Note: the PDK is modified. The flow below ran on ASAP7 with modified .lib files, in which the cells' delays, pin capacitances and power were randomly rescaled. The results are therefore not those of the original ASAP7. The other PDK files (.lef, .gds, wire RC) are unchanged.

### src/rtl/ship_input_decoder.sv
// rtl/ship_input_decoder.sv - PS/2 keyboard receiver mapping arrows/WASD to ship move pulses
module ship_input_decoder #(
    parameter int FILTER_LEN     = 8,
    parameter int TIMEOUT_CYCLES = 50000
) (
    input  logic       clk,
    input  logic       reset,
    input  logic       ps2_clk,
    input  logic       ps2_data,
    input  logic       frame_tick,
    output logic       move_left,
    output logic       move_right,
    output logic       move_up,
    output logic       move_down,
    output logic [3:0] key_held,
    output logic       rx_error
);
    localparam int FW = $clog2(FILTER_LEN + 1);
    localparam int TW = $clog2(TIMEOUT_CYCLES + 1);

    typedef enum logic [1:0] {IDLE, DATA, PARITY, STOP} state_t;

    logic [1:0]    clk_sync_q, clk_sync_d;
    logic [1:0]    data_sync_q, data_sync_d;
    logic          filt_q, filt_d;
    logic [FW-1:0] filt_cnt_q, filt_cnt_d;
    state_t        state_q, state_d;
    logic [2:0]    bit_cnt_q, bit_cnt_d;
    logic [7:0]    shift_q, shift_d;
    logic          parity_q, parity_d;
    logic          ext_q, ext_d;
    logic          brk_q, brk_d;
    logic [7:0]    held_q, held_d;
    logic [TW-1:0] to_cnt_q, to_cnt_d;
    logic          rx_error_q, rx_error_d;
    logic [3:0]    move_q, move_d;

    logic       fall;
    logic       bit_in;
    logic       map_hit;
    logic [2:0] map_idx;
    logic [3:0] kh;

    // held_q[3:0] are arrow keys, held_q[7:4] are WASD; both ordered {down,up,right,left}
    assign kh = held_q[3:0] | held_q[7:4];

    always_comb begin
        clk_sync_d  = {clk_sync_q[0], ps2_clk};
        data_sync_d = {data_sync_q[0], ps2_data};
        filt_d      = filt_q;
        filt_cnt_d  = '0;
        state_d     = state_q;
        bit_cnt_d   = bit_cnt_q;
        shift_d     = shift_q;
        parity_d    = parity_q;
        ext_d       = ext_q;
        brk_d       = brk_q;
        held_d      = held_q;
        to_cnt_d    = '0;
        rx_error_d  = 1'b0;
        move_d      = 4'b0000;
        fall        = 1'b0;
        bit_in      = data_sync_q[1];
        map_hit     = 1'b0;
        map_idx     = 3'd0;

        if (clk_sync_q[1] != filt_q) begin
            if (filt_cnt_q == FW'(FILTER_LEN - 1)) begin
                filt_d = clk_sync_q[1];
                fall   = filt_q;
            end else begin
                filt_cnt_d = filt_cnt_q + 1'b1;
            end
        end

        if (state_q != IDLE) begin
            to_cnt_d = to_cnt_q + 1'b1;
        end

        if (fall) begin
            to_cnt_d = '0;
            case (state_q)
                IDLE: begin
                    if (!bit_in) begin
                        state_d   = DATA;
                        bit_cnt_d = 3'd0;
                    end
                end
                DATA: begin
                    shift_d   = {bit_in, shift_q[7:1]};
                    bit_cnt_d = bit_cnt_q + 1'b1;
                    if (bit_cnt_q == 3'd7) begin
                        state_d = PARITY;
                    end
                end
                PARITY: begin
                    parity_d = bit_in;
                    state_d  = STOP;
                end
                STOP: begin
                    state_d = IDLE;
                    if (!(bit_in && (^{shift_q, parity_q}))) begin
                        rx_error_d = 1'b1;
                        ext_d      = 1'b0;
                        brk_d      = 1'b0;
                    end else if (shift_q == 8'hE0) begin
                        ext_d = 1'b1;
                    end else if (shift_q == 8'hF0) begin
                        brk_d = 1'b1;
                    end else begin
                        if (ext_q) begin
                            case (shift_q)
                                8'h6B: begin map_hit = 1'b1; map_idx = 3'd0; end
                                8'h74: begin map_hit = 1'b1; map_idx = 3'd1; end
                                8'h75: begin map_hit = 1'b1; map_idx = 3'd2; end
                                8'h72: begin map_hit = 1'b1; map_idx = 3'd3; end
                                default: ;
                            endcase
                        end else begin
                            case (shift_q)
                                8'h1C: begin map_hit = 1'b1; map_idx = 3'd4; end
                                8'h23: begin map_hit = 1'b1; map_idx = 3'd5; end
                                8'h1D: begin map_hit = 1'b1; map_idx = 3'd6; end
                                8'h1B: begin map_hit = 1'b1; map_idx = 3'd7; end
                                default: ;
                            endcase
                        end
                        if (map_hit) begin
                            held_d[map_idx] = ~brk_q;
                        end
                        ext_d = 1'b0;
                        brk_d = 1'b0;
                    end
                end
                default: state_d = IDLE;
            endcase
        end else if (state_q != IDLE && to_cnt_q == TW'(TIMEOUT_CYCLES - 1)) begin
            state_d    = IDLE;
            rx_error_d = 1'b1;
            to_cnt_d   = '0;
        end

        // Decision uses the held state registered before this edge
        if (frame_tick) begin
            move_d = {kh[3] & ~kh[2], kh[2] & ~kh[3], kh[1] & ~kh[0], kh[0] & ~kh[1]};
        end
    end

    always_ff @(posedge clk or negedge reset) begin
        if (!reset) begin
            clk_sync_q  <= 2'b11;
            data_sync_q <= 2'b11;
            filt_q      <= 1'b1;
            filt_cnt_q  <= '0;
            state_q     <= IDLE;
            bit_cnt_q   <= 3'd0;
            shift_q     <= 8'h00;
            parity_q    <= 1'b0;
            ext_q       <= 1'b0;
            brk_q       <= 1'b0;
            held_q      <= 8'h00;
            to_cnt_q    <= '0;
            rx_error_q  <= 1'b0;
            move_q      <= 4'b0000;
        end else begin
            clk_sync_q  <= clk_sync_d;
            data_sync_q <= data_sync_d;
            filt_q      <= filt_d;
            filt_cnt_q  <= filt_cnt_d;
            state_q     <= state_d;
            bit_cnt_q   <= bit_cnt_d;
            shift_q     <= shift_d;
            parity_q    <= parity_d;
            ext_q       <= ext_d;
            brk_q       <= brk_d;
            held_q      <= held_d;
            to_cnt_q    <= to_cnt_d;
            rx_error_q  <= rx_error_d;
            move_q      <= move_d;
        end
    end

    assign key_held   = kh;
    assign rx_error   = rx_error_q;
    assign move_left  = move_q[0];
    assign move_right = move_q[1];
    assign move_up    = move_q[2];
    assign move_down  = move_q[3];
endmodule

### config.mk
export PLATFORM = asap7
export DESIGN_NAME = ship_input_decoder
export DESIGN_NICKNAME = d
export VERILOG_FILES = /design/src/rtl/ship_input_decoder.sv
export SDC_FILE = /design/constraint.sdc
export NUM_CORES = 1
export LEC_CHECK = 0
export ABC_CLOCK_PERIOD_IN_PS = 510
export BUFFER_PORTS_ARGS = -buffer_cell BUFx2_ASAP7_75t_R
export CORE_AREA = 0.5 0.5 10.1 11.2
export CORNER = TC
export CTS_CLUSTER_SIZE = 25
export DETAILED_ROUTE_END_ITERATION = 8
export DIE_AREA = 0 0 10.6 11.7
export SYNTH_ARGS = -nofsm -noshare
export SYNTH_HDL_FRONTEND = slang
export SYNTH_SLANG_ARGS = --single-unit
export TC_NLDM_LIB_FILES = /design/modified/asap7sc7p5t_AO_RVT_TT_nldm_211120.lib /design/modified/asap7sc7p5t_INVBUF_RVT_TT_nldm_220122.lib /design/modified/asap7sc7p5t_OA_RVT_TT_nldm_211120.lib /design/modified/asap7sc7p5t_SIMPLE_RVT_TT_nldm_211120.lib /design/modified/asap7sc7p5t_SEQ_RVT_TT_nldm_220123.lib
### constraint.sdc
# times in ps, capacitances in fF
create_clock -name clk -period 510 [get_ports clk]
set_input_delay 102 -clock clk [delete_from_list [all_inputs] [get_ports clk]]
set_output_delay 102 -clock clk [all_outputs]
set_load 3 [all_outputs]
### asap7_excerpts/config.mk
# Excerpt of asap7/config.mk
# The design's config.mk overrides what is set with ?=.
export DONT_USE_CELLS          = *x1p*_ASAP7* *xp*_ASAP7*
export DONT_USE_CELLS          += SDF* ICG*
export IO_PLACER_H             ?= M4
export IO_PLACER_V             ?= M5
export MIN_ROUTING_LAYER       ?= M2
export MIN_CLK_ROUTING_LAYER   ?= M4
export MAX_ROUTING_LAYER       ?= M7
### asap7_excerpts/tech.lef
# Excerpt of asap7/lef/asap7_tech_1x_201209.lef
LAYER M2
  TYPE ROUTING ;
  DIRECTION HORIZONTAL ;
  WIDTH 0.018 ;
  PITCH 0.045 0.036 ;
END M2
LAYER M3
  TYPE ROUTING ;
  DIRECTION VERTICAL ;
  PITCH 0.036 ;
  WIDTH 0.018 ;
END M3
LAYER M4
  TYPE ROUTING ;
  DIRECTION HORIZONTAL ;
  PITCH 0.048 ;
  WIDTH 0.024 ;
END M4
LAYER M5
  TYPE ROUTING ;
  DIRECTION VERTICAL ;
  PITCH 0.048 ;
  WIDTH 0.024 ;
END M5
LAYER M6
  TYPE ROUTING ;
  DIRECTION HORIZONTAL ;
  PITCH 0.064 ;
  WIDTH 0.032 ;
END M6
LAYER M7
  TYPE ROUTING ;
  DIRECTION VERTICAL ;
  PITCH 0.064 ;
  WIDTH 0.032 ;
  TYPE ROUTING ;
  DIRECTION VERTICAL ;
END M7
# Excerpt of asap7/lef/asap7sc7p5t_28_R_1x_220121a.lef
SITE asap7sc7p5t
  CLASS CORE ;
  SIZE 0.054 BY 0.270 ;
END asap7sc7p5t
### asap7_excerpts/setRC.tcl
# Excerpt of asap7/setRC.tcl
# kohm/um and fF/um, for estimates until the routed wires are extracted.
set_layer_rc -layer M2 -resistance 4.62311E-02 -capacitance 1.84542E-01
set_layer_rc -layer M3 -resistance 3.63251E-02 -capacitance 1.53955E-01
set_layer_rc -layer M4 -resistance 2.03083E-02 -capacitance 1.89434E-01
set_layer_rc -layer M5 -resistance 1.93005E-02 -capacitance 1.71593E-01
set_layer_rc -layer M6 -resistance 1.18619E-02 -capacitance 1.76146E-01
set_layer_rc -layer M7 -resistance 1.25311E-02 -capacitance 1.47030E-01
set_wire_rc -signal -resistance 3.23151E-02 -capacitance 1.73323E-01
set_wire_rc -clock -resistance 5.13971E-02 -capacitance 1.44549E-01
### asap7_excerpts/modified/cells.lib
/* Modified .lib (not the original ASAP7 values) */
/* Excerpt of the modified library that the flow read. Cells: for some kinds of gate, the type with
   the most total area after synthesis of run 1. It also covers part of the worst setup path after
   layout of run 1. Some of that path's arcs have their delay table, with only the index points near
   the path's slews and loads. Of an arc's conditions, only those that set its delay on the path are
   kept. Further tables are examples, with their first few index points only. Units and nominal
   conditions, the same in each file, are given once. Everything else is left out. */
/* /design/modified/asap7sc7p5t_AO_RVT_TT_nldm_211120.lib (modified) */
library (asap7sc7p5t_AO_RVT_TT_nldm_211120) {
  delay_model : table_lookup;
  capacitive_load_unit (1,ff);
  leakage_power_unit : "1pW";
  time_unit : "1ps";
  voltage_unit : "1V";
  nom_voltage : 0.7;
  lu_table_template (delay_template_7x7_x1) {
    variable_1 : input_net_transition;
    variable_2 : total_output_net_capacitance;
  }
  cell (AO21x1_ASAP7_75t_R) {
    area : 0.08748;
    leakage_power () {
      value : 86.1464;
    }
    pin (Y) {
      direction : output;
      function : "(A1 * A2) + (B)";
      max_capacitance : 46.08;
      timing () {
        related_pin : "A1";
        timing_sense : positive_unate;
        timing_type : combinational;
        cell_rise (delay_template_7x7_x1) {
          index_1 ("5, 10");
          index_2 ("0.72, 1.44");
          values ( \
            "25.9159, 31.0025", \
            "27.6379, 32.7221" \
          );
        }
      }
    }
    pin (A1) {
      direction : input;
      capacitance : 0.522663;
    }
    pin (A2) {
      direction : input;
      capacitance : 0.535819;
    }
    pin (B) {
      direction : input;
      capacitance : 0.536493;
    }
  }
}
/* /design/modified/asap7sc7p5t_INVBUF_RVT_TT_nldm_220122.lib (modified) */
library (asap7sc7p5t_INVBUF_RVT_TT_nldm_211120) {
  lu_table_template (delay_template_7x7_x1) {
    variable_1 : input_net_transition;
    variable_2 : total_output_net_capacitance;
  }
  cell (BUFx2_ASAP7_75t_R) {
    area : 0.0729;
    leakage_power () {
      value : 130.969;
    }
    pin (Y) {
      direction : output;
      function : "A";
      max_capacitance : 92.16;
      timing () {
        related_pin : "A";
        timing_sense : positive_unate;
        timing_type : combinational;
        cell_rise (delay_template_7x7_x1) {
          index_1 ("5, 10, 20");
          index_2 ("1.44, 2.88, 5.76");
          values ( \
            "26.2228, 31.3569, 40.6085", \
            "28.9754, 34.0016, 43.4228", \
            "33.9778, 39.038, 48.2487" \
          );
        }
      }
    }
    pin (A) {
      direction : input;
      capacitance : 0.427423;
    }
  }
  cell (INVx1_ASAP7_75t_R) {
    area : 0.04374;
    leakage_power () {
      value : 44.5082;
    }
    pin (Y) {
      direction : output;
      function : "!A";
      max_capacitance : 46.08;
      timing () {
        related_pin : "A";
        timing_sense : negative_unate;
        timing_type : combinational;
        cell_rise (delay_template_7x7_x1) {
          index_1 ("5, 10");
          index_2 ("0.72, 1.44");
          values ( \
            "9.9463, 14.1714", \
            "12.5271, 16.7269" \
          );
        }
      }
    }
    pin (A) {
      direction : input;
      capacitance : 0.731515;
    }
  }
}
/* /design/modified/asap7sc7p5t_OA_RVT_TT_nldm_211120.lib (modified) */
library (asap7sc7p5t_OA_RVT_TT_nldm_211120) {
  lu_table_template (delay_template_7x7_x1) {
    variable_1 : input_net_transition;
    variable_2 : total_output_net_capacitance;
  }
  cell (OA21x2_ASAP7_75t_R) {
    area : 0.10206;
    leakage_power () {
      value : 115.584;
    }
    pin (Y) {
      direction : output;
      function : "(A1 * B) + (A2 * B)";
      max_capacitance : 92.16;
      timing () {
        related_pin : "A1";
        timing_sense : positive_unate;
        timing_type : combinational;
        cell_rise (delay_template_7x7_x1) {
          index_1 ("5, 10");
          index_2 ("1.44, 2.88, 5.76");
          values ( \
            "26.504, 31.138, 39.1811", \
            "28.415, 33.0459, 41.079" \
          );
        }
      }
    }
    pin (A1) {
      direction : input;
      capacitance : 0.499216;
    }
    pin (A2) {
      direction : input;
      capacitance : 0.526402;
    }
    pin (B) {
      direction : input;
      capacitance : 0.515389;
    }
  }
}
/* /design/modified/asap7sc7p5t_SIMPLE_RVT_TT_nldm_211120.lib (modified) */
library (asap7sc7p5t_SIMPLE_RVT_TT_nldm_211120) {
  lu_table_template (delay_template_7x7_x1) {
    variable_1 : input_net_transition;
    variable_2 : total_output_net_capacitance;
  }
  power_lut_template (power_template_7x7_x1) {
    variable_1 : input_transition_time;
    variable_2 : total_output_net_capacitance;
  }
  cell (AND2x2_ASAP7_75t_R) {
    area : 0.08748;
    pin (Y) {
      direction : output;
      function : "(A * B)";
      max_capacitance : 92.16;
      timing () {
        related_pin : "B";
        timing_sense : positive_unate;
        timing_type : combinational;
        cell_rise (delay_template_7x7_x1) {
          index_1 ("5, 10, 20");
          index_2 ("1.44, 2.88");
          values ( \
            "22.8771, 27.1396", \
            "24.8296, 29.0839", \
            "28.4263, 32.6493" \
          );
        }
      }
    }
    pin (A) {
      direction : input;
      capacitance : 0.45916;
    }
    pin (B) {
      direction : input;
      capacitance : 0.500006;
    }
  }
  cell (AND3x1_ASAP7_75t_R) {
    area : 0.08748;
    leakage_power () {
      value : 93.7068;
    }
    pin (Y) {
      direction : output;
      function : "(A * B * C)";
      max_capacitance : 46.08;
      internal_power () {
        related_pin : "C";
        rise_power (power_template_7x7_x1) {
          index_1 ("5, 10");
          index_2 ("0.72, 1.44, 2.88");
          values ( \
            "0.0836503, 0.0872993, 0.0912212", \
            "0.0808996, 0.0843813, 0.0883268" \
          );
        }
      }
    }
    pin (A) {
      direction : input;
      capacitance : 0.560267;
    }
    pin (B) {
      direction : input;
      capacitance : 0.525364;
    }
    pin (C) {
      direction : input;
      capacitance : 0.524675;
    }
  }
  cell (NAND2x1_ASAP7_75t_R) {
    area : 0.08748;
    leakage_power () {
      value : 44.7054;
    }
    pin (Y) {
      direction : output;
      function : "(!A) + (!B)";
      max_capacitance : 46.08;
      internal_power () {
        related_pin : "B";
        rise_power (power_template_7x7_x1) {
          index_1 ("5, 10");
          index_2 ("0.72, 1.44");
          values ( \
            "0.139604, 0.145158", \
            "0.134112, 0.138463" \
          );
        }
      }
    }
    pin (A) {
      direction : input;
      capacitance : 1.13871;
    }
    pin (B) {
      direction : input;
      capacitance : 1.13888;
    }
  }
  cell (NAND3x1_ASAP7_75t_R) {
    area : 0.16038;
    pin (Y) {
      direction : output;
      function : "(!A) + (!B) + (!C)";
      max_capacitance : 46.08;
      timing () {
        related_pin : "B";
        timing_sense : negative_unate;
        timing_type : combinational;
        cell_rise (delay_template_7x7_x1) {
          index_1 ("20, 40");
          index_2 ("5.76, 11.52");
          values ( \
            "62.6954, 100.666", \
            "75.1141, 112.741" \
          );
        }
      }
    }
    pin (A) {
      direction : input;
      capacitance : 1.48762;
    }
    pin (B) {
      direction : input;
      capacitance : 1.44938;
    }
    pin (C) {
      direction : input;
      capacitance : 1.3892;
    }
  }
  cell (NOR2x1_ASAP7_75t_R) {
    area : 0.08748;
    leakage_power () {
      value : 79.6009;
    }
    pin (Y) {
      direction : output;
      function : "(!A * !B)";
      max_capacitance : 46.08;
      timing () {
        related_pin : "A";
        timing_sense : negative_unate;
        timing_type : combinational;
        cell_rise (delay_template_7x7_x1) {
          index_1 ("5, 10");
          index_2 ("0.72, 1.44");
          values ( \
            "13.7693, 17.9317", \
            "16, 20.1953" \
          );
        }
      }
    }
    pin (A) {
      direction : input;
      capacitance : 1.11151;
    }
    pin (B) {
      direction : input;
      capacitance : 1.12907;
    }
  }
  cell (OR3x1_ASAP7_75t_R) {
    area : 0.08748;
    leakage_power () {
      value : 64.2112;
    }
    pin (Y) {
      direction : output;
      function : "(A) + (B) + (C)";
      max_capacitance : 46.08;
      timing () {
        related_pin : "C";
        timing_sense : positive_unate;
        timing_type : combinational;
        cell_rise (delay_template_7x7_x1) {
          index_1 ("40, 80, 160, 320");
          index_2 ("0.72, 1.44, 2.88");
          values ( \
            "34.7582, 39.3769, 48.0743", \
            "43.6296, 48.3086, 56.8477", \
            "55.09, 60.0016, 68.7028", \
            "69.0549, 74.4501, 83.4581" \
          );
        }
      }
    }
    pin (A) {
      direction : input;
      capacitance : 0.68615;
    }
    pin (B) {
      direction : input;
      capacitance : 0.641552;
    }
    pin (C) {
      direction : input;
      capacitance : 0.641884;
    }
  }
  cell (TIEHIx1_ASAP7_75t_R) {
    area : 0.04374;
    leakage_power () {
      value : 0.754076;
    }
    pin (H) {
      direction : output;
      function : "1";
    }
  }
  cell (XNOR2x2_ASAP7_75t_R) {
    area : 0.16038;
    leakage_power () {
      value : 177.403;
    }
    pin (Y) {
      direction : output;
      function : "(A * B) + (!A * !B)";
      max_capacitance : 92.16;
      timing () {
        related_pin : "A";
        timing_sense : negative_unate;
        timing_type : combinational;
        when : "!B";
        cell_fall (delay_template_7x7_x1) {
          index_1 ("20, 40");
          index_2 ("2.88, 5.76, 11.52");
          values ( \
            "64.9185, 74.0475, 89.8587", \
            "72.104, 81.2447, 97.034" \
          );
        }
      }
      timing () {
        related_pin : "B";
        timing_sense : negative_unate;
        timing_type : combinational;
        when : "!A";
        cell_rise (delay_template_7x7_x1) {
          index_1 ("10, 20, 40, 80");
          index_2 ("1.44, 2.88, 5.76, 11.52");
          values ( \
            "45.7956, 50.8474, 60.0996, 77.8867", \
            "50.3922, 55.4822, 64.7365, 82.5268", \
            "58.0103, 63.0956, 72.3461, 90.1328", \
            "68.5394, 73.6362, 82.8277, 100.559" \
          );
        }
        cell_fall (delay_template_7x7_x1) {
          index_1 ("10, 20");
          index_2 ("1.44, 2.88");
          values ( \
            "54.8442, 60.4197", \
            "58.8868, 64.4998" \
          );
        }
      }
    }
    pin (A) {
      direction : input;
      capacitance : 0.836483;
    }
    pin (B) {
      direction : input;
      capacitance : 0.808699;
    }
  }
}
/* /design/modified/asap7sc7p5t_SEQ_RVT_TT_nldm_220123.lib (modified) */
library (asap7sc7p5t_SEQ_RVT_TT_nldm_220123) {
  lu_table_template (delay_template_7x7) {
    variable_1 : input_net_transition;
    variable_2 : total_output_net_capacitance;
  }
  power_lut_template (passive_power_template_7x1) {
    variable_1 : input_transition_time;
  }
  cell (DFFASRHQNx1_ASAP7_75t_R) {
    area : 0.37908;
    leakage_power () {
      value : 144.278;
    }
    pin (QN) {
      direction : output;
      function : "IQN";
      max_capacitance : 46.08;
      timing () {
        related_pin : "CLK";
        timing_sense : non_unate;
        timing_type : rising_edge;
        cell_fall (delay_template_7x7) {
          index_1 ("40, 80");
          index_2 ("1.44, 2.88, 5.76");
          values ( \
            "61.3049, 69.3968, 81.3544", \
            "68.6191, 76.7133, 88.6742" \
          );
        }
      }
    }
    pin (CLK) {
      direction : input;
      capacitance : 0.523076;
      internal_power () {
        when : "(!D * !RESETN * !SETN * !QN)";
        rise_power (passive_power_template_7x1) {
          index_1 ("5, 10, 20");
          values ( \
            "0.280365, 0.277313, 0.272189" \
          );
        }
      }
    }
    pin (D) {
      direction : input;
      capacitance : 0.634697;
    }
    pin (RESETN) {
      direction : input;
      capacitance : 0.835963;
    }
    pin (SETN) {
      direction : input;
      capacitance : 1.21978;
    }
    ff (IQN,IQNN) {
      clear : "!SETN";
      clocked_on : "CLK";
      next_state : "!D";
      preset : "!RESETN";
    }
  }
}
# results with the modified .lib
* Word level (Yosys, flattened, before mapping)
Cells that the tools add are included.
Storage, ports and cells: register bits 54, input port bits 5, output and inout bits 9
Cells by class: add/sub/neg operators 3, order comparisons 2, equality and inequality tests 22, mux-type cells 44, bitwise operators 12, reductions and logical operators 18
Operators with widths (count):
- two-way mux 16 bit | 3
- equality test 8 x 7 -> 1 bit (second input constant) | 4
- equality test 8 x 5 -> 1 bit (second input constant) | 3
- two-way mux 1 bit | 21
- two-way mux 3 bit | 7
- adder 16 x 1 -> 16 bit (second input constant) | 1
- equality test 16 bit (second input constant) | 1
- equality test 8 bit (second input constant) | 2
- two-way mux 4 bit | 3
- case mux 3 bit (4 select lines) | 1
- AND reduction 3 bit | 4
- != test 3 bit (second input constant) | 3
- parity 9 bit | 1
- bitwise mux 8 bit | 1
- equality test 8 x 6 -> 1 bit (second input constant) | 1
- two-way mux 2 bit | 4
- case mux 2 bit (4 select lines) | 1
- OR reduction 4 bit | 2
- NOT 1 bit | 7
- case mux 2 bit (3 select lines) | 1
- case mux 3 bit (2 select lines) | 1
- AND reduction 2 bit | 3
- AND reduction 6 bit | 1
- nonzero test 2 bit | 3
- other kinds (15) | 22

* Longest topological paths before layout
Gate-level depths: netlist of run 1.
depth after elaboration 13, gate-level depth with buffers 9, depth with buffers taken out 7

* Least setup slack after synthesis of run 1
No wires, ideal clock.
path type register to register, start register to_cnt_q[0], end register to_cnt_q[15], arrival 506.6 ps, setup slack -4.4 ps, stages on the path, launching flop included 8, path buffers 0, period minus slack after synthesis 514.4 ps, path through DFFASRHQNx1 OR5x1 OR5x1 OR3x1 OR3x1 OR3x1 XNOR2x1 AND2x2
On the way: word-level cells in the longest chain between the ends 4
RTL lines:
- start, declared | RTL line 34 | logic [TW-1:0] to_cnt_q, to_cnt_d;
- start signal, assigned | RTL line 177 | to_cnt_q <= to_cnt_d;
- adder 16 x 1 -> 16 bit or equality test 16 bit (tied branches) | RTL line 77, 137
- two-way mux 16 bit or logical AND 1 bit (tied branches) | RTL line 76, 137
- two-way mux 16 bit (*) | RTL line 137 | end else if (state_q != IDLE && to_cnt_q == TW'(TIMEOUT_CYCLES - 1)) begin
- two-way mux 16 bit (*) | RTL line 80 | if (fall) begin
- via to_cnt_d[15] | RTL line 34
Mark *: on every way through the listed nets, which the timed path passes. The rest lies on a longest branch. A chain may end at the register's enable or synchronous reset.

* Worst setup path after layout of run 1
start register shift_q[6], end register held_q[5]
On the way: word-level cells in the longest chain between the ends 13
RTL lines:
- start, declared | RTL line 29 | logic [7:0] shift_q, shift_d;
- start signal, assigned | RTL line 172 | shift_q <= shift_d;
- equality test 8 x 5 -> 1 bit, or another cell as far along | RTL line 120 | case (shift_q)
- case mux 3 bit (4 select lines) or case mux 2 bit (3 select lines) (tied branches) | RTL line 120, 112
- two-way mux 3 bit | RTL line 111 | if (ext_q) begin
- two-way mux 3 bit | RTL line 108 | end else if (shift_q == 8'hF0) begin
- two-way mux 3 bit | RTL line 106 | end else if (shift_q == 8'hE0) begin
- two-way mux 3 bit | RTL line 102 | if (!(bit_in && (^{shift_q, parity_q}))) begin
- two-way mux 3 bit | RTL line 82 | case (state_q)
- two-way mux 3 bit | RTL line 80
- < comparator 3 x 4 -> 1 bit (not written as such) or greater-or-equal comparator 3 x 1 -> 1 bit (tied branches) | RTL line 129 | held_d[map_idx] = ~brk_q;
- logical AND 1 bit (not written as such) | RTL line 129
- two-way mux 1 bit (not written as such) | RTL line 129
- demux 1 bit (select 3 bit) | RTL line 129
- bitwise mux 8 bit | RTL line 129
- end signal, assigned | RTL line 176 | held_q <= held_d;
- end, declared | RTL line 33 | logic [7:0] held_q, held_d;
Several ways; a longest one is shown, not always the timed one. The select of a mux whose other input is x is not followed.

* Cells and area after synthesis of run 1, for the excerpt's cell types
Cells by type:
- DFFASRHQNx1 | count 54, total area 20.470 µm²
- NAND2x1 | count 37, total area 3.237 µm²
- AND3x1 | count 20, total area 1.750 µm²
- OR3x1 | count 19, total area 1.662 µm²
- OA21x2 | count 16, total area 1.633 µm²
- INVx1 | count 36, total area 1.575 µm²
- AO21x1 | count 14, total area 1.225 µm²
- XNOR2x2 | count 7, total area 1.123 µm²
- BUFx2 | count 14, total area 1.021 µm²
- AND2x2 | count 9, total area 0.787 µm²
- NOR2x1 | count 5, total area 0.437 µm²
- NAND3x1 | count 2, total area 0.321 µm²
- TIEHIx1 | count 1, total area 0.044 µm²
- types not in the excerpt (17) | count 64, total area 7.552 µm²
- all cells | count 298, total area 42.836 µm²

* Worst setup path after layout of run 1, arc by arc
With extracted wires. A load is pins plus wire; the timer also models wire resistance, so a delay can differ from the table's value at that load.
Start of the path: path type register to register, clock arrival at the launching flip-flop 92.4 ps
Arc by arc:
- DFFASRHQNx1 | arc CLK -> QN, transitions rise -> fall, input wire delay 0.0 ps, input slew 74.0 ps, load 4.58 fF, arc delay 82.5 ps, output arrival 174.9 ps
- XNOR2x2 | arc B -> Y, transitions fall -> rise, input wire delay 0.2 ps, input slew 46.1 ps, load 0.93 fF, arc delay 57.8 ps, output arrival 232.9 ps
- XNOR2x2 | arc B -> Y, transitions rise -> fall, input wire delay 0.1 ps, input slew 17.1 ps, load 0.78 fF, arc delay 55.2 ps, output arrival 288.1 ps
- XNOR2x2 | arc B -> Y, transitions fall -> rise, input wire delay 0.1 ps, input slew 14.7 ps, load 3.17 fF, arc delay 53.9 ps, output arrival 342.1 ps
- XNOR2x2 | arc A -> Y, transitions rise -> fall, input wire delay 0.2 ps, input slew 31.8 ps, load 2.92 fF, arc delay 69.2 ps, output arrival 411.4 ps
- NAND3x1 | arc B -> Y, transitions fall -> rise, input wire delay 0.3 ps, input slew 26.7 ps, load 6.87 fF, arc delay 73.9 ps, output arrival 485.6 ps
- OR3x1 | arc C -> Y, transitions rise -> rise, input wire delay 0.4 ps, input slew 126.6 ps, load 0.68 fF, arc delay 50.0 ps, output arrival 536.0 ps
- AND2x2 | arc B -> Y, transitions rise -> rise, input wire delay 0.1 ps, input slew 17.4 ps, load 0.70 fF, arc delay 25.3 ps, output arrival 561.4 ps
End of the path: arrival 561.4 ps, data required time 588.1 ps, setup slack 26.7 ps

# results with the modified .lib
==> impl_metrics.tcl, run 1 <==
set metrics [dict create \
    status "complete, no violations" \
    layout-drive-gt1-share 0.223 \
    fill_cells 519 \
    p_leak_nw 25.3 \
    grt_use_total 0.0753 \
    overflow 0 \
    synthesis.area_um2 42.8 \
    place_congestion 0.579 \
    post_cts_resize_count 0 \
    fin_hold_ws_ps 33.1 \
    crit_type "register to register" \
    ys_warn_count 1 \
    postCtsHoldBufs 0 \
    die_area_um2 124 \
    cts_htree_levels 2 \
    clkTransAtPathRegs_ps 78 \
    seq_area_frac_synth 0.478 \
    highest_layer "M5" \
    slew_headroom 0.198 \
    wl_per_cell_um 1.53 \
    diodes 0 \
    synth_cell_types 30 \
    maxCapViolCount 0 \
    vias 2823 \
    cts_tree "done" \
    setup_viol 0 \
    area_growth_syn_to_layout_pct 15.1 \
    wl_m4_um 36 \
    post-place-cells 441 \
    slowest_stage "DFFASRHQNx1" \
    cts_root_buf "BUFx2" \
    finalCriticalPeriod_ps 483 \
    finalHoldViolCount 0 \
    cp_top_family "XOR/XNOR gates" \
    grt_pass1_wl_um 1210 \
    critPathMaxStageDelay_ps 82 \
    final_antenna_net_count 0 \
    syn_inst 298 \
    die_w_um 10.6 \
    layout.cells.non_filler 450 \
    cp.arrival_ps 561 \
    period_share 0.948 \
    drcViolationCount 0 \
    numClockSinks 54 \
    worstHoldPathType "input pin to register" \
    cp.required_ps 588 \
    drt-total-wl_um 687 \
    num_rows 39 \
    crit_path_start_kind "register" \
    finalMaxSlewViolations 0 \
    fmax_ghz 2.07 \
    place.detailed.hpwl_um 518 \
    design.core.area_um2 101 \
    wl_m3_um 379 \
    clock_path_buffers 2 \
    via_per_inst 6.27 \
    ys_ff_latch 54 \
    worstMarginPinSlew_ps 257 \
    pwr_density_cell_nw_per_um2 3330 \
    multi_input_area_um2 19.6 \
    seq_area_um2 20.5 \
    cp-end-kind "register" \
    postCtsSetupBuffers 0 \
    path_buf_inv 0 \
    clk_latency_ps 95 \
    rsz0062_at_grt "no" \
    drt_iter0_drc 90 \
    max-vdd-ir-drop_v 0.00164 \
    firstDrtPassIters 3 \
    skew_ps 10.5 \
    start_util 0.426 \
    die_y_um 11.7 \
    fin_util 0.490 \
    cts_buffers 5 \
    crit_chain "XNOR2x2, XNOR2x2, XNOR2x2, XNOR2x2, NAND3x1, OR3x1, AND2x2" \
    crit_path_max_fanout 8 \
    pin_count 14 \
    tns_ps 0 \
    syn_avg_cell_area_um2 0.144 \
    grt_max_degree 49 \
    port_buffers 13 \
    nets 377 \
    grt_pass1_vias 2732 \
    cp_common_cell "XNOR2x2" \
    wl_m2_um 255 \
]
## placed cells by master (no fill, tap or decap)
cell type | synthesis | final
AO221x1 | 1 | 1
BUFx10 | 0 | 1
NOR2x1 | 5 | 5
OA21x2 | 16 | 16
AO22x1 | 1 | 1
OAI21x1 | 9 | 9
INVx1 | 36 | 36
AOI21x1 | 3 | 3
AO21x1 | 14 | 14
XOR2x2 | 3 | 3
AND5x1 | 3 | 3
OR2x2 | 7 | 7
XNOR2x1 | 2 | 2
NAND2x1 | 37 | 37
OR5x1 | 6 | 6
NAND3x1 | 2 | 2
OA211x2 | 3 | 3
AND2x2 | 9 | 9
BUFx3 | 2 | 16
AOI211x1 | 2 | 2
AOI221x1 | 1 | 1
TIEHIx1 | 1 | 54
DFFASRHQNx1 | 54 | 54
OR4x1 | 9 | 9
INVx3 | 0 | 1
AND4x1 | 9 | 9
OA33x2 | 1 | 1
AND3x1 | 20 | 20
XNOR2x2 | 7 | 7
OR3x1 | 19 | 19
NOR3x1 | 2 | 2
BUFx2 | 14 | 19
## synthesized netlist by cell type
library cell,instances,area [um2]
AO221x1,1,0.146
XOR2x2,3,0.481
AND5x1,3,0.350
AOI21x1,3,0.350
OR5x1,6,0.700
NOR2x1,5,0.437
NAND2x1,37,3.24
XNOR2x2,7,1.12
AND4x1,9,0.919
DFFASRHQNx1,54,20.5
BUFx2,14,1.02
XNOR2x1,2,0.350
AND2x2,9,0.787
NAND3x1,2,0.321
OR3x1,19,1.66
OR4x1,9,0.919
NOR3x1,2,0.321
AND3x1,20,1.75
TIEHIx1,1,0.0437
AO21x1,14,1.22
AOI211x1,2,0.350
OA33x2,1,0.146
OR2x2,7,0.612
OAI21x1,9,1.05
OA211x2,3,0.350
INVx1,36,1.57
AOI221x1,1,0.204
BUFx3,2,0.175
OA21x2,16,1.63
AO22x1,1,0.131
## logic make-up after synthesis
group / synth area share
simple gates: 0.280
flops: 0.478
buf+inv: 0.0647
compound gates: 0.130
xor+xnor: 0.0456
other cells: 0.00102
## metal layers
metal / vias to the layer above / track usage
M6: 0 / 0
M4: 19 / 0.0175
M3: 109 / 0.170
M5: 0 / 0.0209
M2: 1596 / 0.158
M7: - / 0
M1: 1099 / -
## per-stage QoR
stage	setup slack [ps]	instance area (um2)	total power, mW
global route	14.6	49.3	0.171
global placement	47.0	48.5	0.108
CTS	25.8	49.1	0.166
detailed placement	42.7	48.5	0.109
floorplan	4.25	45.2	0.105
finish	26.7	49.3	0.164
## flip-flops by register name, indices dropped and copies added (netlist names)
signal       flops
filt_cnt_q       4
shift_q          8
filt_q           1
bit_cnt_q        3
ext_q            1
brk_q            1
parity_q         1
data_sync_q      2
state_q          2
clk_sync_q       2
rx_error         1
to_cnt_q        16
move_q           4
held_q           8
## where the power goes
| group | switching, mW | internal, mW | total (mW) |
|---|---|---|---|
| Sequential | 0.00583 | 0.0806 | 0.0864 |
| Combinational | 0.0112 | 0.00861 | 0.0198 |
| Clock | 0.0412 | 0.0166 | 0.0578 |
## worst reg2reg max path: cells and delay by family, from the launching register on
family        cells  stage delay (ps)
xor+xnor          4              237
flops             1               82
simple gates      3              150
## final cells by class
type / count / area share
Sequential cell: 54 / 0.415
Multi-Input combinational cell: 191 / 0.397
Timing Repair Buffer: 30 / 0.0491
Tie cell: 54 / 0.0479
Tap cell: 78 / 0.0461
Inverter: 36 / 0.0319
Clock buffer: 6 / 0.0115
Clock inverter: 1 / 0.00148
## final timing paths
path,cells after the start,end,slack (ps),startpoint
worst max-delay path,7,held_q[5],27,shift_q[6]
worst min-delay path,2,data_sync_q[0],33,ps2_data
worst max register to register,7,held_q[5],27,shift_q[6]
worst min register to register,1,data_sync_q[1],42,data_sync_q[0]
max in group asynchronous,2,to_cnt_q[8],321,reset
min in group asynchronous,1,to_cnt_q[0],52,reset
No activity file was read; power rests on OpenSTA's default activity.
==> inputs of run 2 (changes only) <==
- ABC_CLOCK_PERIOD_IN_PS: 510 -> 500
- clock period: 510 -> 500 ps (I/O delays scaled with it)
# results with the modified .lib
==> run 2 against run 1 <==
  * Global-route usage down 0.16 points
  * Clock power grew 7.4%
  * Core utilization unchanged
  * Sequential power up 2%
  * Setup slack lost 7.4 ps
  * Cell count is 0.22% lower
  * First-iteration DRC count down 28%
  * Critical path type unchanged
  * Highest routed layer unchanged
==> impl_metrics.tcl, run 2 (synthesis gave the netlist of run 1 again) <==
set metrics [dict create \
    pwr_density_cell_nw_per_um2 3450 \
    cp.arrival_ps 559 \
    critPathMaxStageDelay_ps 84 \
    cts_tree "done" \
    cts_buffers 5 \
    maxCapViolCount 0 \
    skew_ps 10.0 \
    r2r_end "held_q[5]" \
    grt_max_degree 37 \
    wl_m2_um 266 \
    place.detailed.hpwl_um 514 \
    postCtsSetupBuffers 0 \
    final_antenna_net_count 0 \
    worstHoldPathType "input pin to register" \
    layout_common_cells "54 x DFFASRHQNx1, 54 x TIEHIx1, 37 x NAND2x1, 36 x INVx1" \
    pre_cts_slack_ps 32.5 \
    crit_path_start_kind "register" \
    p_leak_nw 25.2 \
    fin_ws_ps 19.3 \
    path_buf_inv 0 \
    die_area_um2 124 \
    clk_latency_ps 94 \
    rsz0062_at_grt "no" \
    nets 375 \
    fin_util 0.490 \
    max-vdd-ir-drop_v 0.00189 \
    finalHoldViolCount 0 \
    finalCriticalPeriod_ps 481 \
    cts_htree_levels 2 \
    largest-register "to_cnt_q" \
    clkTransAtPathRegs_ps 78 \
    cp.required_ps 578 \
    worstRegToRegCells 7 \
    r2r_setup_slack_ps 19 \
    hold_depth 2 \
    drcViolationCount 0 \
    die_y_um 11.7 \
    fill_cells 539 \
    numClockSinks 54 \
    start_util 0.426 \
    firstDrtPassIters 4 \
    drt_iter0_drc 65 \
    top_regs "to_cnt_q: 16 flops, held_q: 8 flops, shift_q: 8 flops" \
    slowest_stage "DFFASRHQNx1" \
    wl_m3_um 369 \
    grt_pass1_vias 2656 \
    clock_path_buffers 2 \
    crit_chain "XNOR2x2, XNOR2x2, XNOR2x2, XNOR2x2, NAND3x1, OR3x1, AND2x2" \
    via_per_inst 6.20 \
    period_share 0.961 \
    num_rows 39 \
    fmax_ghz 2.08 \
    design_area_um2 49.3 \
    cts_root_buf "BUFx2" \
    reg2reg_from "shift_q[5]" \
    grt_pass1_wl_um 1190 \
    finalMaxSlewViolations 0 \
    post-place-cells 439 \
    wl_m4_um 33 \
    pin_count 14 \
    status "complete, no violations" \
    drt-total-wl_um 687 \
    layout.cells.non_filler 449 \
    wl_per_cell_um 1.53 \
    die_w_um 10.6 \
    setup_viol 0 \
    cp_common_cell "XNOR2x2" \
    diodes 0 \
    fin_hold_ws_ps 32.4 \
    grt_use_total 0.0737 \
    crit_path_max_fanout 8 \
    port_buffers 13 \
    crit_type "register to register" \
    largest_register_ffs 16 \
    whs_endpoint "move_q[1]" \
    tns_ps 0 \
    slew_headroom 0.229 \
    cp-end-kind "register" \
    power.total_mw 0.170 \
    vias 2784 \
    layout-drive-gt1-share 0.224 \
    worstMarginPinSlew_ps 247 \
    place_congestion 0.601 \
    dpl_cell_area_um2 48.4 \
    design.core.area_um2 101 \
    worstHoldStart "frame_tick" \
    area_growth_syn_to_layout_pct 15.1 \
    overflow 0 \
    cp_top_family "XOR/XNOR gates" \
]
[run 2: changes by cell type in the layout (fill, tap and decap cells not counted), sizes merged]
cell	before	now
BUF	36	35
[run 2: worst max-delay path by stage]
stage	start	to	slack, ps	cells after the start
global placement	shift_q[5]	held_q[1]	36	7
global route	shift_q[5]	held_q[3]	5	7
finish	shift_q[5]	held_q[5]	19	7
detailed placement	shift_q[5]	held_q[3]	32	7
CTS	shift_q[5]	held_q[3]	17	7
floorplan	to_cnt_q[3]	to_cnt_q[15]	-4	7
[run 2: routing by layer]
| metal | track usage | vias up | share of wire |
|---|---|---|---|
| M1 | - | 1097 | - |
| M2 | 0.157 | 1571 | 0.39 |
| M3 | 0.161 | 93 | 0.54 |
| M4 | 0.0188 | 23 | 0.048 |
| M5 | 0.0229 | 0 | 0.026 |
| M6 | 0 | 0 | 0 |
| M7 | 0 | - | 0 |
[run 2: cell type report]
| type | count | area (um2) | area share |
|---|---|---|---|
| flip-flops and latches | 54 | 20.5 | 0.415 |
| multi-input cells | 191 | 19.6 | 0.397 |
| tie cells | 54 | 2.36 | 0.0479 |
| repair buffers | 28 | 2.30 | 0.0467 |
| well taps | 78 | 2.27 | 0.0461 |
| inverters | 36 | 1.57 | 0.0319 |
| clock buffers | 7 | 0.685 | 0.0139 |
| clock inverters | 1 | 0.0583 | 0.00118 |
[run 2: power breakdown]
part / internal [mW] / switching (mW)
clock network: 0.0202 / 0.0418
registers: 0.0822 / 0.00599
logic: 0.00881 / 0.0110
[run 2: timing repair]
item / in CTS / in global routing
resized for setup: 0 / 0
endpoints found under the hold margin: 0 / 2
hold buffers: 0 / 2
==> inputs of run 3 (changes only) <==
- CORE_AREA: 0.5 0.5 10.1 11.2 -> 1.5 1.5 11.1 12.2
- DIE_AREA: 0 0 10.6 11.7 -> 0 0 12.6 13.7
# results with the modified .lib
==> run 3 against run 2 <==
  * Wire length up 2.9%
  * Core utilization about the same
  * Sequential power decreased by 0.5%
  * Global-route usage shrank 2.3 points
  * Flip-flop and latch count unchanged
  * Non-clock buffer count is 1 higher
  * Largest power group unchanged
  * Clock-buffer cell count unchanged
==> impl_metrics.tcl, run 3 (synthesis gave the netlist of run 1 again) <==
set metrics [dict create \
    status "complete, no violations" \
    worstHoldPathType "input pin to async pin" \
    largest_register_ffs 16 \
    pwr_density_cell_nw_per_um2 3400 \
    clock_path_buffers 2 \
    crit_path_start_kind "register" \
    design.core.area_um2 101 \
    crit_path_end "held_q[1]" \
    diodes 0 \
    slowest_stage "DFFASRHQNx1" \
    layout_common_cells "54 x DFFASRHQNx1, 54 x TIEHIx1, 37 x NAND2x1, 36 x INVx1" \
    fin_ws_ps 17.5 \
    num_rows 39 \
    layout-drive-gt1-share 0.226 \
    grt_max_degree 31 \
    reg2reg_from "shift_q[6]" \
    die_w_um 12.6 \
    nets 376 \
    cts_tree "done" \
    finalMaxSlewViolations 0 \
    cp_common_cell "XNOR2x2" \
    r2r_end "held_q[1]" \
    wl_per_cell_um 1.57 \
    critPathMaxStageDelay_ps 83 \
    pin_count 14 \
    area_growth_syn_to_layout_pct 15.1 \
    fmax_ghz 2.07 \
    die_y_um 13.7 \
    worstMarginPinSlew_ps 240 \
    postCtsSetupBuffers 0 \
    post-place-cells 440 \
    drt_iter0_drc 59 \
    p_leak_nw 25.2 \
    pre_cts_slack_ps 32.6 \
    max-vdd-ir-drop_v 0.00142 \
    place_congestion 0.577 \
    post_cts_resize_count 0 \
    finalCriticalPeriod_ps 483 \
    clkTransAtPathRegs_ps 77 \
    slew_headroom 0.251 \
    cts_root_buf "BUFx2" \
    cts_htree_levels 2 \
    period_share 0.965 \
    highest_layer "M5" \
    crit_chain "XNOR2x2, XNOR2x2, XNOR2x2, XNOR2x2, NAND3x1, OR3x1, AND2x2" \
    firstDrtPassIters 2 \
    r2r_setup_slack_ps 17 \
    wl_m4_um 43 \
    crit_path_max_fanout 8 \
    fill_cells 519 \
    final_antenna_net_count 0 \
    vias 2815 \
    overflow 0 \
    skew_ps 9.40 \
    grt_pass1_vias 2617 \
    cts_buffers 5 \
    setup.worst_path.start "shift_q[6]" \
    finalHoldViolCount 0 \
    cp-end-kind "register" \
    setup_viol 0 \
    largest-register "to_cnt_q" \
    via_per_inst 6.26 \
    numClockSinks 54 \
    wl_m2_um 266 \
    fin_hold_ws_ps 31.7 \
    cp.required_ps 577 \
    wl_m3_um 384 \
    layout.cells.non_filler 450 \
    top_regs "to_cnt_q: 16 flops, held_q: 8 flops, shift_q: 8 flops" \
    grt_pass1_wl_um 1180 \
    rsz0062_at_grt "no" \
    postCtsHoldBufs 0 \
    drcViolationCount 0 \
    grt_use_total 0.0502 \
    die_area_um2 173 \
    place.detailed.hpwl_um 545 \
    drt-total-wl_um 707 \
    worstRegToRegCells 7 \
    maxCapViolCount 0 \
    clk_latency_ps 93 \
    cp.arrival_ps 560 \
    port_buffers 13 \
    crit_type "register to register" \
    start_util 0.426 \
]
run 3: routing by layer:
metal  vias up  global-route usage
M1        1099                   -
M2        1575               0.104
M3         123               0.112
M4          18              0.0122
M5           0              0.0143
M6           0                   0
M7           -                   0
run 3: how the worst min path moves through the flow:
stage / startpoint / end / slack, ps / cells after the start
after floorplan: clk_sync_q[0] / clk_sync_q[1] / 47 / 1
after global placement: clk_sync_q[0] / clk_sync_q[1] / 47 / 1
after detailed placement: clk_sync_q[0] / clk_sync_q[1] / 48 / 1
after CTS: ps2_data / data_sync_q[0] / 2 / 1
after global routing: ps2_clk / clk_sync_q[0] / 22 / 2
final: reset / held_q[0] / 32 / 1
run 3: report_power, final:
group	switching [mW]	total (mW)	internal, mW
sequential	0.00563	0.0878	0.0822
combinational	0.0114	0.0203	0.00889
clock	0.0420	0.0593	0.0173
total	0.0590	0.167	0.108
run 3: final cells by class:
type / count / area, um2 / area share
clock buffers: 7 / 0.598 / 0.0121
clock inverters: 1 / 0.0729 / 0.00148
inverters: 36 / 1.57 / 0.0319
multi-input cells: 191 / 19.6 / 0.397
flip-flops and latches: 54 / 20.5 / 0.415
well taps: 78 / 2.27 / 0.0461
tie cells: 54 / 2.36 / 0.0479
repair buffers: 29 / 2.39 / 0.0485
run 3: critical path: cells and delay by family (launching register included):
| family | cells | cell delay [ps] |
|---|---|---|
| XOR/XNOR | 4 | 236 |
| flip-flops | 1 | 83 |
| AND/OR/NAND/NOR | 3 | 146 |
run 3: through the flow:
step | cell area (um2) | setup TNS [ps] | utilization | power (mW)
after floorplan | 45.2 | -3.94 | - | 0.107
after global placement | 48.5 | 0 | 0.482 | 0.111
after detailed placement | 48.5 | 0 | 0.482 | 0.111
after CTS | 49.2 | 0 | 0.488 | 0.169
after global routing | 49.3 | 0 | 0.490 | 0.176
final | 49.3 | 0 | 0.490 | 0.167
